===== src/rtl/ldpc_dec_ctrl.sv =====
// rtl/ldpc_dec_ctrl.sv - LDPC decoder top-level sequencing FSM
// Drives one-hot phase vector and sub-cycle counter through load, CNU/VNU iterations and unload.
module ldpc_dec_ctrl #(
  parameter int CNU_GRP_R0 = 128,
  parameter int CNU_GRP_R1 = 64,
  parameter int VNU_GRP    = 256,
  parameter int LOAD_LEN   = 256,
  parameter int OUT_LEN    = 128,
  parameter int CNT_W      = 9
) (
  input  logic       clk,
  input  logic       reset,
  input  logic       start,
  input  logic       rate,
  input  logic [4:0] max_iter,
  input  logic       in_valid,
  output logic       in_ready,
  input  logic       parity_ok,
  output logic       out_valid,
  input  logic       out_ready,
  output logic [3:0] fsm,
  output logic [1:0] cycle,
  output logic [4:0] iter_cnt,
  output logic       busy,
  output logic       done,
  output logic       early_term
);

  // State encoding doubles as the one-hot phase vector, so fsm comes straight off the flops.
  typedef enum logic [3:0] {
    S_IDLE = 4'b0000,
    S_LOAD = 4'b0001,
    S_VNU  = 4'b0010,
    S_CNU  = 4'b0100,
    S_OUT  = 4'b1000
  } state_t;

  localparam logic [CNT_W-1:0] CNT_ONE     = CNT_W'(1);
  localparam logic [CNT_W-1:0] LOAD_LAST   = CNT_W'(LOAD_LEN - 1);
  localparam logic [CNT_W-1:0] OUT_LAST    = CNT_W'(OUT_LEN - 1);
  localparam logic [CNT_W-1:0] VNU_LAST    = CNT_W'(VNU_GRP - 1);
  localparam logic [CNT_W-1:0] CNU_R0_LAST = CNT_W'(CNU_GRP_R0 - 1);
  localparam logic [CNT_W-1:0] CNU_R1_LAST = CNT_W'(CNU_GRP_R1 - 1);

  state_t           state, state_nxt;
  logic [CNT_W-1:0] cnt, cnt_nxt;
  logic [CNT_W-1:0] cnu_last;
  logic [1:0]       cycle_nxt;
  logic [4:0]       iter_nxt;
  logic [4:0]       max_eff, max_eff_nxt;
  logic             rate_q, rate_nxt;
  logic             early_nxt;

  assign fsm      = state;
  assign cnu_last = rate_q ? CNU_R1_LAST : CNU_R0_LAST;

  always_comb begin
    state_nxt   = state;
    cnt_nxt     = cnt;
    cycle_nxt   = 2'd0;
    iter_nxt    = iter_cnt;
    max_eff_nxt = max_eff;
    rate_nxt    = rate_q;
    early_nxt   = early_term;
    case (state)
      S_IDLE: begin
        if (start) begin
          state_nxt   = S_LOAD;
          cnt_nxt     = '0;
          rate_nxt    = rate;
          max_eff_nxt = (max_iter == 5'd0) ? 5'd1 : max_iter;
          iter_nxt    = 5'd0;
          early_nxt   = 1'b0;
        end
      end
      // in_ready is high for every LOAD cycle, so in_valid alone marks a beat.
      S_LOAD: begin
        if (in_valid) begin
          if (cnt == LOAD_LAST) begin
            state_nxt = S_CNU;
            cnt_nxt   = '0;
          end else begin
            cnt_nxt = cnt + CNT_ONE;
          end
        end
      end
      S_CNU: begin
        cycle_nxt = cycle + 2'd1;
        if (cycle == 2'd3) begin
          if (cnt == cnu_last) begin
            state_nxt = S_VNU;
            cnt_nxt   = '0;
          end else begin
            cnt_nxt = cnt + CNT_ONE;
          end
        end
      end
      S_VNU: begin
        cycle_nxt = cycle + 2'd1;
        if (cycle == 2'd3) begin
          if (cnt == VNU_LAST) begin
            cnt_nxt  = '0;
            iter_nxt = iter_cnt + 5'd1;
            if (parity_ok) begin
              state_nxt = S_OUT;
              early_nxt = 1'b1;
            end else if (iter_nxt == max_eff) begin
              state_nxt = S_OUT;
            end else begin
              state_nxt = S_CNU;
            end
          end else begin
            cnt_nxt = cnt + CNT_ONE;
          end
        end
      end
      S_OUT: begin
        if (out_ready) begin
          if (cnt == OUT_LAST) begin
            state_nxt = S_IDLE;
            cnt_nxt   = '0;
          end else begin
            cnt_nxt = cnt + CNT_ONE;
          end
        end
      end
      default: begin
        state_nxt = S_IDLE;
        cnt_nxt   = '0;
      end
    endcase
  end

  always_ff @(posedge clk or posedge reset) begin
    if (reset) begin
      state      <= S_IDLE;
      cnt        <= '0;
      cycle      <= 2'd0;
      iter_cnt   <= 5'd0;
      max_eff    <= 5'd1;
      rate_q     <= 1'b0;
      early_term <= 1'b0;
      in_ready   <= 1'b0;
      out_valid  <= 1'b0;
      busy       <= 1'b0;
      done       <= 1'b0;
    end else begin
      state      <= state_nxt;
      cnt        <= cnt_nxt;
      cycle      <= cycle_nxt;
      iter_cnt   <= iter_nxt;
      max_eff    <= max_eff_nxt;
      rate_q     <= rate_nxt;
      early_term <= early_nxt;
      in_ready   <= (state_nxt == S_LOAD);
      out_valid  <= (state_nxt == S_OUT);
      busy       <= (state_nxt != S_IDLE);
      done       <= (state == S_OUT) && (state_nxt == S_IDLE);
    end
  end

endmodule


===== config.mk =====
export PLATFORM = ihp-sg13g2
export DESIGN_NAME = ldpc_dec_ctrl
export DESIGN_NICKNAME = d
export VERILOG_FILES = /design/src/rtl/ldpc_dec_ctrl.sv
export SDC_FILE = /design/constraint.sdc
export NUM_CORES = 1
export LEC_CHECK = 0
export BUFFER_PORTS_ARGS = -buffer_cell sg13g2_buf_1
export CORE_MARGIN = 20
export CORE_UTILIZATION = 40
export DETAILED_ROUTE_END_ITERATION = 6
export PLACE_DENSITY = 0.67
export SLEW_MARGIN = 20
export SYNTH_ARGS = -nofsm -noshare
export SYNTH_HDL_FRONTEND = slang
export SYNTH_SLANG_ARGS = --single-unit

===== constraint.sdc =====
create_clock -name clk -period 1.4 [get_ports clk]
set_input_delay 0.42 -clock clk [delete_from_list [all_inputs] [get_ports clk]]
set_output_delay 0.42 -clock clk [all_outputs]
set_load 0.005 [all_outputs]

==> summary.txt, run 1 <==
Power and ir drop
  – Peak VDD IR: 3920 uV
  – Power Dens Cells: 674.1 nW/um^2
  – Pleak: 248.5 nW

Clocking
  – TritonCTS clock tree: built
  – Worst-Skew Late Latency: 220 ps
  – Root Buffer: buf_4
  – # Post-CTS Setup Buffers: 0
  – H-tree depth: 3
  – Post_cts resized: 0
  – Reg clk slew, reported paths: 40 ps
  – Hold_buf cts: 0
  – CTS Buf Count: 9
  – CTS max path bufs: 2
  – Clk sinks: 29

Critical path
  – Critical R2R Capture: cnt[5]
  – Reg2reg setup slack: 190 ps
  – Critical Path RT: 1510 ps
  – Critical Path Most Common Cell: a21o_1
  – CP endpoint kind: flip-flop
  – Worst EP arrival: 1310 ps
  – CP max stage cell: nor4_1
  – CP Class: flip-flop to flip-flop
  – Startpoint class of the critical path: flip-flop
  – Reg2reg start: out_valid
  – CP max stage delay: 270 ps
  – Worst R2R Path Depth: 6
  – Critical path fanouts, max: 7
  – Crit path cell chain: buf_1, nor4_1, or3_1, buf_2, a21o_1, a21o_1

Global route
  – Total congestion overflow: 0
  – Largest net degree at the start of global routing: 9
  – First-pass GRT wire length: 9676 um
  – GRT Resource Usage Total: 5.224%
  – Initial antenna violation count: 0
  – Vias in the first global route: 1670

Detailed routing
  – Via count: 1566
  – DRT iter0 DRCs: 61
  – Total wire length: 5895 um
  – Vias per cell: 6.141
  – Final ANT Viol Nets: 0
  – # DRC: 0
  – WL per Instance: 23.12 um
  – Drt pass-1 iters: 4

Finish
  – Most frequent cells in the layout: 44 x buf_1, 29 x dfrbpq_1, 20 x o21ai_1
  – Most common cell after layout, fill and taps aside: buf_1
  – Final Net Count: 266
  – Share of post-route cells with drive strength above 1: 8.235%
  – Final core occ: 49.12%
  – Syn-to-layout area delta: 13.62%
  – Diode count: 0
  – Design Area, Final: 3647 um^2
  – Fillers: 453

Synthesis
  – Syn avg cell area: 15.81 um^2
  – Synth area leaders: dfrbpq_1 44%, o21ai_1 5.7%, a21o_1 4.4%
  – Area share of the largest cell type after synthesis: 44.26%
  – Yosys warning count: 1
  – Gate Count Post-Synth: 203
  – Synth Net Count: 215
  – Yosys top cell by area: dfrbpq_1
  – Mapped Area: 3210 um^2
  – Register area share after synthesis: 44.26%
  – Synth cell types: 33
  – Synthesized flop and latch total: 29

Floorplanning
  – Core area: 7425 um^2
  – Starting Density: 43.23%
  – TAP cells: 0
  – Core Rows: 22
  – Die ar.: 16790 um^2
  – IO Pins: 28
  – Die height: 129.6 um
  – Die outline width: 129.6 um

Min path
  – Worst min path class: flip-flop to flip-flop
  – Hold endpoint: early_term
  – Hold path startpoint: early_term
  – Hold Path Stages: 2

Placement
  – RePlAce Congestion: 0.4828
  – Cell Area, Placed: 3500 um^2
  – Port Buf Inserts: 27
  – Half-perimeter wire length after placement: 4653 um

STA
  – Final period utilization: 86.33%
  – Clock skew: 4.035 ps
  – Crit path time final: 1209 ps
  – Max Fclk: 0.8274 GHz
  – TNS Setup: 0 ps
  – Pins Over Slew Limit: 0
  – Pins over their fanout limit: 0
  – Actual transition at the worst max-transition pin: 261.5 ps
  – Slew margin rel.: 89.57%
  – Final setup violating endpoints: 0
  – Fin. Hold Viols: 0
  – Unrepaired setup endpoints after global routing: no

Job
  – Max cap viols: 0

Run status
  – Outcome: completed
-- critical path: cells and delay by family, from the launching register on --
family | cells | cell delay [ps]
flops | 1 | 230
buf+inv | 2 | 250
simple gates | 2 | 440
compound gates | 2 | 170
-- through the flow --
step / worst slack, ps / std cells / power, mW / hold WS [ps]
after floorplan: 219.4 / 203 / 1.869 / 269.3
after global placement: 84.27 / 243 / 2.007 / 275.8
after detailed placement: 46.79 / 243 / 2.020 / 279.0
after CTS: 184.8 / 255 / 2.473 / 291.3
after global routing: 69.81 / 255 / 2.591 / 309.6
final: 191.4 / 255 / 2.459 / 289.0
-- report_power, final --
group	switching [mW]	internal (mW)	total, mW
sequential	0.105	1.37	1.47
clock	0.212	0.241	0.453
combinational	0.269	0.265	0.534
total	0.586	1.87	2.46
-- cell type report --
class | instances | area (um^2) | share of cell area [%]
Clock buffer | 9 | 130.6 | 3.582
Clock inverter | 3 | 16.33 | 0.4478
Inverter | 12 | 65.32 | 1.791
Multi-Input combinational cell | 153 | 1620 | 44.43
Sequential cell | 29 | 1421 | 38.96
Timing Repair Buffer | 49 | 393.7 | 10.80
-- state kept, by name (all words and copies together) (netlist names) --
| name | cells |
|---|---|
| fsm | 3 |
| busy | 1 |
| cnt | 9 |
| done | 1 |
| iter_cnt | 5 |
| cycle | 2 |
| early_term | 1 |
| max_eff | 5 |
| rate_q | 1 |
| out_valid | 1 |
-- worst max-delay path by stage --
stage | start | endpoint | slack [ps] | cells past startpoint
4_1_cts | out_valid | cnt[5] | 180 | 6
5_1_grt | cnt[2] | cnt[7] | 70 | 6
3_5_place_dp | start | cnt[3] | 50 | 7
3_3_place_gp | start | cnt[3] | 80 | 7
2_1_floorplan | start | cnt[6] | 220 | 6
6_report | out_valid | cnt[5] | 190 | 6
-- synthesized netlist by cell type, drive strengths merged --
| cell type | n |
|---|---|
| a21o | 11 |
| a21oi | 16 |
| a221oi | 3 |
| a22oi | 1 |
| and2 | 9 |
| and3 | 3 |
| and4 | 1 |
| buf | 9 |
| dfrbpq | 29 |
| inv | 12 |
| mux2 | 5 |
| nand2 | 17 |
| nand2b | 7 |
| nand3 | 7 |
| nand3b | 1 |
| nand4 | 3 |
| nor2 | 10 |
| nor2b | 2 |
| nor3 | 5 |
| nor4 | 12 |
| o21ai | 20 |
| or2 | 6 |
| or3 | 1 |
| or4 | 4 |
| xnor2 | 4 |
| xor2 | 5 |
-- kinds of logic (layout without fill, tap and decap cells) --
family                 count (synthesis)  after routing  share of synthesized area (%)
multiplexers                           5              5                          2.826
flip-flops                            29             29                          44.26
XOR/XNOR                               9              9                          4.070
AO/OA/AOI/OAI                         51             51                          16.39
buffers and inverters                 21             73                          5.257
AND/OR/NAND/NOR                       88             88                          27.19
-- metal layers --
metal,vias to the layer above,wire length [um],track usage [%]
Metal5,-,0,0
Metal4,0,81,0
Metal3,15,2902,9.319
Metal2,703,2911,11.85
Metal1,848,-,-
No activity file was read; power rests on OpenSTA's default activity.
==> run 2: changes to the inputs <==
--- a/config.mk
+++ b/config.mk
@@ -6,6 +6,7 @@
 export NUM_CORES = 1
 export LEC_CHECK = 0
 export BUFFER_PORTS_ARGS = -buffer_cell sg13g2_buf_1
+export CORE_ASPECT_RATIO = 0.75
 export CORE_MARGIN = 20
 export CORE_UTILIZATION = 40
 export DETAILED_ROUTE_END_ITERATION = 6
==> summary.txt, run 2 (synthesized netlist as in run 1, its figures left out) <==
Run status
  – Outcome: completed

STA
  – Crit path time final: 1271 ps (+62.09 ps)
  – Max Fclk: 0.7870 GHz (-4.9%)
  – Pins Over Slew Limit: 0 (unchanged)
  – Fin. Hold Viols: 0 (unchanged)
  – Fin Hold WS: 292.0 ps (+2.983 ps)
  – Actual transition at the worst max-transition pin: 247.1 ps (-14.35 ps)
  – Clock skew: 6.525 ps (+2.490 ps)
  – Unrepaired setup endpoints after global routing: no
  – Final period utilization: 90.76% (+4.4 points)
  – Final setup violating endpoints: 0 (unchanged)
  – TNS Setup: 0 ps (unchanged)
  – Slew margin rel.: 90.14% (+0.57 points)
  – Pins over their fanout limit: 0 (unchanged)

Critical path
  – Startpoint class of the critical path: flip-flop
  – Critical Path Most Common Cell: a21o_1
  – Crit path cell chain: buf_1, nand2b_1, nor2_1, a21o_1, a21o_1, a21o_1
  – CP endpoint kind: flip-flop
  – Critical path fanouts, max: 6 (-1)
  – CP max stage delay: 270 ps (about the same)
  – Worst R2R Path Depth: 6 (unchanged)
  – Critical R2R Capture: cnt[5]
  – Reg2reg setup slack: 130 ps (-60 ps)
  – Reg2reg start: fsm[1]
  – CP max stage cell: dfrbpq_1
  – Critical Path RT: 1510 ps (about the same)
  – CP Class: flip-flop to flip-flop
  – Worst EP arrival: 1380 ps (+70 ps)

Clocking
  – Reg clk slew, reported paths: 40 ps (about the same)
  – CTS Buf Count: 9 (unchanged)
  – # Post-CTS Setup Buffers: 0 (unchanged)
  – TritonCTS clock tree: built
  – Clk sinks: 29 (unchanged)
  – Hold_buf cts: 0 (unchanged)
  – Root Buffer: buf_4
  – Worst-Skew Late Latency: 220 ps (about the same)
  – H-tree depth: 3 (unchanged)
  – CTS max path bufs: 2 (unchanged)
  – Post_cts resized: 0 (unchanged)

Min path
  – Hold endpoint: early_term
  – Hold Path Stages: 2 (unchanged)
  – Hold path startpoint: early_term
  – Worst min path class: flip-flop to flip-flop

Floorplanning
  – Core area: 7412 um^2 (-0.17%)
  – Die ar.: 16860 um^2 (+0.44%)
  – Die outline width: 143.4 um (+11%)
  – IO Pins: 28 (unchanged)
  – Core Rows: 19 (-14%)
  – Die height: 117.6 um (-9.3%)
  – TAP cells: 0 (unchanged)
  – Starting Density: 43.30% (+0.074 points)

Global route
  – GRT Resource Usage Total: 5.647% (+0.42 points)
  – First-pass GRT wire length: 10430 um (+7.7%)
  – Total congestion overflow: 0 (unchanged)
  – Vias in the first global route: 1740 (+4.2%)
  – Largest net degree at the start of global routing: 9 (unchanged)
  – Initial antenna violation count: 0 (unchanged)

Detailed routing
  – Total wire length: 6451 um (+9.4%)
  – Wl on Metal2: 2872 um (-1.3%)
  – # DRC: 0 (unchanged)
  – Via count: 1563 (-0.19%)
  – DRT iter0 DRCs: 103 (+69%)
  – Metal4 wire length: 89 um (+9.9%)
  – Final ANT Viol Nets: 0 (unchanged)
  – Vias per cell: 6.058 (-1.4%)
  – Drt pass-1 iters: 4 (unchanged)
  – Metal3 WL post-DR: 3489 um (+20%)
  – WL per Instance: 25.00 um (+8.2%)

Finish
  – Top reg by flops: cnt
  – Syn-to-layout area delta: 13.28%
  – Fillers: 444 (-2.0%)
  – Most frequent cells in the layout: 49 x buf_1, 29 x dfrbpq_1, 20 x o21ai_1
  – Share of post-route cells with drive strength above 1: 7.364% (-0.87 points)
  – Max reg flops: 9 (unchanged)
  – Design Area, Final: 3636 um^2 (-0.30%)
  – Final Net Count: 269 (+1.1%)
  – Largest regs: cnt: 9 flops, iter_cnt: 5 flops, max_eff: 5 flops
  – Diode count: 0 (unchanged)
  – Most common cell after layout, fill and taps aside: buf_1

Power and ir drop
  – Pleak: 250.4 nW (+0.79%)
  – Share of power burned in registers: 59.9% (about the same)
  – Clock power share: 18.4% (about the same)
  – Switching pwr: 604.4 uW (+3.2%)
  – Post-layout power: 2.471 mW (+0.51%)
  – Comb pwr share: 21.7% (about the same)
  – Power Internal: 1.866 mW (-0.33%)
  – Power Dens Cells: 679.6 nW/um^2 (+0.81%)
  – Peak VDD IR: 7043 uV (+80%)
  – Net Sw Frac: 24.46% (+0.63 points)

Placement
  – Cell Area, Placed: 3489 um^2 (-0.31%)
  – Port Buf Inserts: 27 (unchanged)
  – Half-perimeter wire length after placement: 5098 um (+9.6%)
  – RePlAce Congestion: 0.4909 (+1.7%)

Job
  – Max cap viols: 0 (unchanged)
-- run 2: cell types whose count changed in the layout (fill, tap and decap cells not counted) --
cell	previous run	this run
buf_1	44	49
buf_8	2	0
-- run 2: worst max path at each step --
| stage | startpoint | endpoint | cells after the start |
|---|---|---|---|
| 6_report | fsm[1] | cnt[5] | 6 |
| 5_1_grt | out_valid | cnt[2] | 7 |
| 4_1_cts | out_valid | cnt[2] | 7 |
| 3_5_place_dp | start | cnt[1] | 6 |
| 3_3_place_gp | start | cnt[6] | 6 |
| 2_1_floorplan | start | cnt[6] | 6 |
-- run 2: through the flow --
stage / setup WS (ps) / cells / utilization, %
final: 129.3 / 258 / 49.06
after global routing: 27.40 / 258 / 49.06
after CTS: 146.5 / 258 / 49.06
after detailed placement: 55.96 / 246 / 47.07
after global placement: 108.9 / 246 / 47.07
after floorplan: 219.4 / 203 / -
-- run 2: area by class of cell --
type,instances,area [um^2],area share [%]
Timing Repair Buffer,52,382.8,10.53
Inverter,12,65.32,1.796
Multi-Input combinational cell,153,1620,44.56
Clock inverter,3,16.33,0.4491
Clock buffer,9,130.6,3.593
Sequential cell,29,1421,39.07
-- run 2: power by group through the flow --
stage	registers [mW]	logic, mW	clock network [mW]
floorplan	1.46	0.410	0
global placement	1.49	0.522	0
detailed placement	1.49	0.529	0
CTS	1.48	0.538	0.463
global route	1.50	0.601	0.504
finish	1.48	0.536	0.455
-- run 2: layer usage --
layer / vias to the layer above / share of wire, % / track usage, %
Metal4: 0 / 1.4 / 0
Metal3: 20 / 54 / 11.10
Metal2: 693 / 45 / 11.44
Metal5: - / 0 / 0
Metal1: 850 / - / -
-- run 2: critical path: cells and delay by family (launching register included) --
kind            cells  cell delay, ps
compound gates      3             430
simple gates        2             300
flops               1             270
buf+inv             1             150
==> run 3: changes to the inputs <==
--- a/config.mk
+++ b/config.mk
@@ -8,9 +8,9 @@
 export BUFFER_PORTS_ARGS = -buffer_cell sg13g2_buf_1
 export CORE_ASPECT_RATIO = 0.75
 export CORE_MARGIN = 20
-export CORE_UTILIZATION = 40
+export CORE_UTILIZATION = 61
 export DETAILED_ROUTE_END_ITERATION = 6
-export PLACE_DENSITY = 0.67
+export PLACE_DENSITY = 0.93
 export SLEW_MARGIN = 20
 export SYNTH_ARGS = -nofsm -noshare
 export SYNTH_HDL_FRONTEND = slang
==> constraint.sdc (replaced) <==
create_clock -name clk -period 1.6 [get_ports clk]
set_input_delay 0.48 -clock clk [delete_from_list [all_inputs] [get_ports clk]]
set_output_delay 0.48 -clock clk [all_outputs]
set_load 0.005 [all_outputs]
==> summary.txt, run 3 (synthesized netlist as in run 1, its figures left out) <==
Floorplanning
  – TAP cells: 0 (unchanged)
  – Core area: 4736 um^2 (-36%)
  – Die outline width: 123.8 um (-14%)
  – IO Pins: 28 (unchanged)
  – Starting Density: 67.78% (+24 points)
  – Core Rows: 15 (-4)
  – Die ar.: 12730 um^2 (-25%)
  – Die height: 102.8 um (-13%)

Critical path
  – Critical Path RT: 1700 ps (+190 ps)
  – Reg2reg setup slack: 270 ps (+140 ps)
  – Critical path fanouts, max: 7 (+1)
  – CP max stage delay: 290 ps (+20 ps)
  – Startpoint class of the critical path: flip-flop
  – CP endpoint kind: flip-flop
  – Crit path max-delay family: compound AO/OA/AOI/OAI gates
  – Critical path buffers and inverters: 1 (unchanged)
  – CP max stage cell: dfrbpq_1
  – Worst EP arrival: 1430 ps (+50 ps)
  – Crit path cell chain: buf_1, nand2b_1, nor2_1, a21o_1, a21o_1, a21o_1
  – CP Class: flip-flop to flip-flop
  – Critical Path Most Common Cell: a21o_1

Clocking
  – CTS Buf Count: 9 (unchanged)
  – H-tree depth: 3 (unchanged)
  – Reg clk slew, reported paths: 40 ps (about the same)
  – Clk sinks: 29 (unchanged)
  – TritonCTS clock tree: built
  – Hold_buf cts: 0 (unchanged)
  – Post_cts resized: 0 (unchanged)
  – CTS max path bufs: 2 (unchanged)
  – Worst-Skew Late Latency: 210 ps (about the same)
  – Root Buffer: buf_4
  – # Post-CTS Setup Buffers: 0 (unchanged)

Global route
  – GRT Resource Usage Total: 6.698% (+1.1 points)
  – Total congestion overflow: 0 (unchanged)
  – First-pass GRT wire length: 9468 um (-9.2%)
  – Vias in the first global route: 1598 (-8.2%)
  – Largest net degree at the start of global routing: 9 (unchanged)
  – Initial antenna violation count: 0 (unchanged)

Finish
  – Design Area, Final: 3565 um^2 (-1.9%)
  – Diode count: 0 (unchanged)
  – Share of post-route cells with drive strength above 1: 6.426% (-0.94 points)
  – Top reg by flops: cnt
  – Syn-to-layout area delta: 11.08%
  – Max reg flops: 9 (unchanged)
  – Final std cells w/o fill: 249 (-3.5%)
  – Most frequent cells in the layout: 43 x buf_1, 29 x dfrbpq_1, 20 x o21ai_1
  – Final Net Count: 260 (-3.3%)
  – Largest regs: cnt: 9 flops, iter_cnt: 5 flops, max_eff: 5 flops
  – Most common cell after layout, fill and taps aside: buf_1
  – Final core occ: 75.29% (+26 points)
  – Fillers: 222 (-50%)

Detailed routing
  – Final ANT Viol Nets: 0 (unchanged)
  – Vias per cell: 6.610 (+9.1%)
  – Total wire length: 5981 um (-7.3%)
  – # DRC: 0 (unchanged)
  – WL per Instance: 24.02 um (-3.9%)
  – DRT iter0 DRCs: 111 (+7.8%)
  – Drt pass-1 iters: 4 (unchanged)
  – Via count: 1646 (+5.3%)

STA
  – Slew margin rel.: 87.62% (-2.5 points)
  – Final setup violating endpoints: 0 (unchanged)
  – Fin Hold WS: 294.5 ps (+2.548 ps)
  – Pins over their fanout limit: 0 (unchanged)
  – Clock skew: 4.662 ps (-1.864 ps)
  – PnR worst setup slack: 268.5 ps (+139.2 ps)
  – Final period utilization: 83.22% (-7.5 points)
  – Actual transition at the worst max-transition pin: 310.4 ps (+63.29 ps)
  – Fin. Hold Viols: 0 (unchanged)
  – Crit path time final: 1332 ps (+60.84 ps)
  – Unrepaired setup endpoints after global routing: no
  – TNS Setup: 0 ps (unchanged)
  – Max Fclk: 0.7510 GHz (-4.6%)
  – Pins Over Slew Limit: 0 (unchanged)

Placement
  – Cell Area, Placed: 3418 um^2 (-2.0%)
  – Half-perimeter wire length after placement: 4759 um (-6.6%)
  – Dpl cells: 237 (-3.7%)
  – Place WS: 232.2 ps (+176.2 ps)
  – RePlAce Congestion: 0.5348 (+8.9%)
  – Port Buf Inserts: 27 (unchanged)

Job
  – Max cap viols: 0 (unchanged)

Power and ir drop
  – Peak VDD IR: 6671 uV (-5.3%)
  – Pleak: 90.18 nW (-64%)
  – Post-layout power: 2.139 mW (-13%)
  – Power Dens Cells: 599.8 nW/um^2 (-12%)

Min path
  – Worst min path class: flip-flop to flip-flop

Run status
  – Outcome: completed
==> run 3: worst paths after layout <==
check / start / to / cells past startpoint
max: fsm[1] / cnt[5] / 6
min: early_term / early_term / 2
max reg2reg: fsm[1] / cnt[5] / 6
min reg2reg: early_term / early_term / 2
max in group asynchronous: reset / busy / 3
min in group asynchronous: reset / rate_q / 2
==> run 3: tightest hold or removal path: cells and delay by family, from the launching register on <==
kind | cells | cell delay, ps
flops | 1 | 180
compound gates | 1 | 50
simple gates | 1 | 30
==> run 3: power by group <==
group,switching [mW],internal (mW)
logic,0.232,0.222
clock network,0.170,0.211
registers,0.107,1.20
total,0.509,1.63
==> run 3: cell type report <==
class | count | area (um^2) | area share [%]
clock buffers | 9 | 130.6 | 3.664
clock inverters | 3 | 16.33 | 0.4580
inverters | 12 | 65.32 | 1.832
multi-input cells | 153 | 1620 | 45.45
flip-flops and latches | 29 | 1421 | 39.85
repair buffers | 43 | 312.1 | 8.753
==> run 3: layer usage <==
layer | GRT usage, % | wire (um) | part of all wire (%) | vias up
Metal5 | 0 | 0 | 0 | -
Metal4 | 0 | 269 | 4.5 | 0
Metal3 | 12.91 | 3169 | 53 | 56
Metal2 | 13.93 | 2542 | 43 | 757
Metal1 | - | - | - | 833
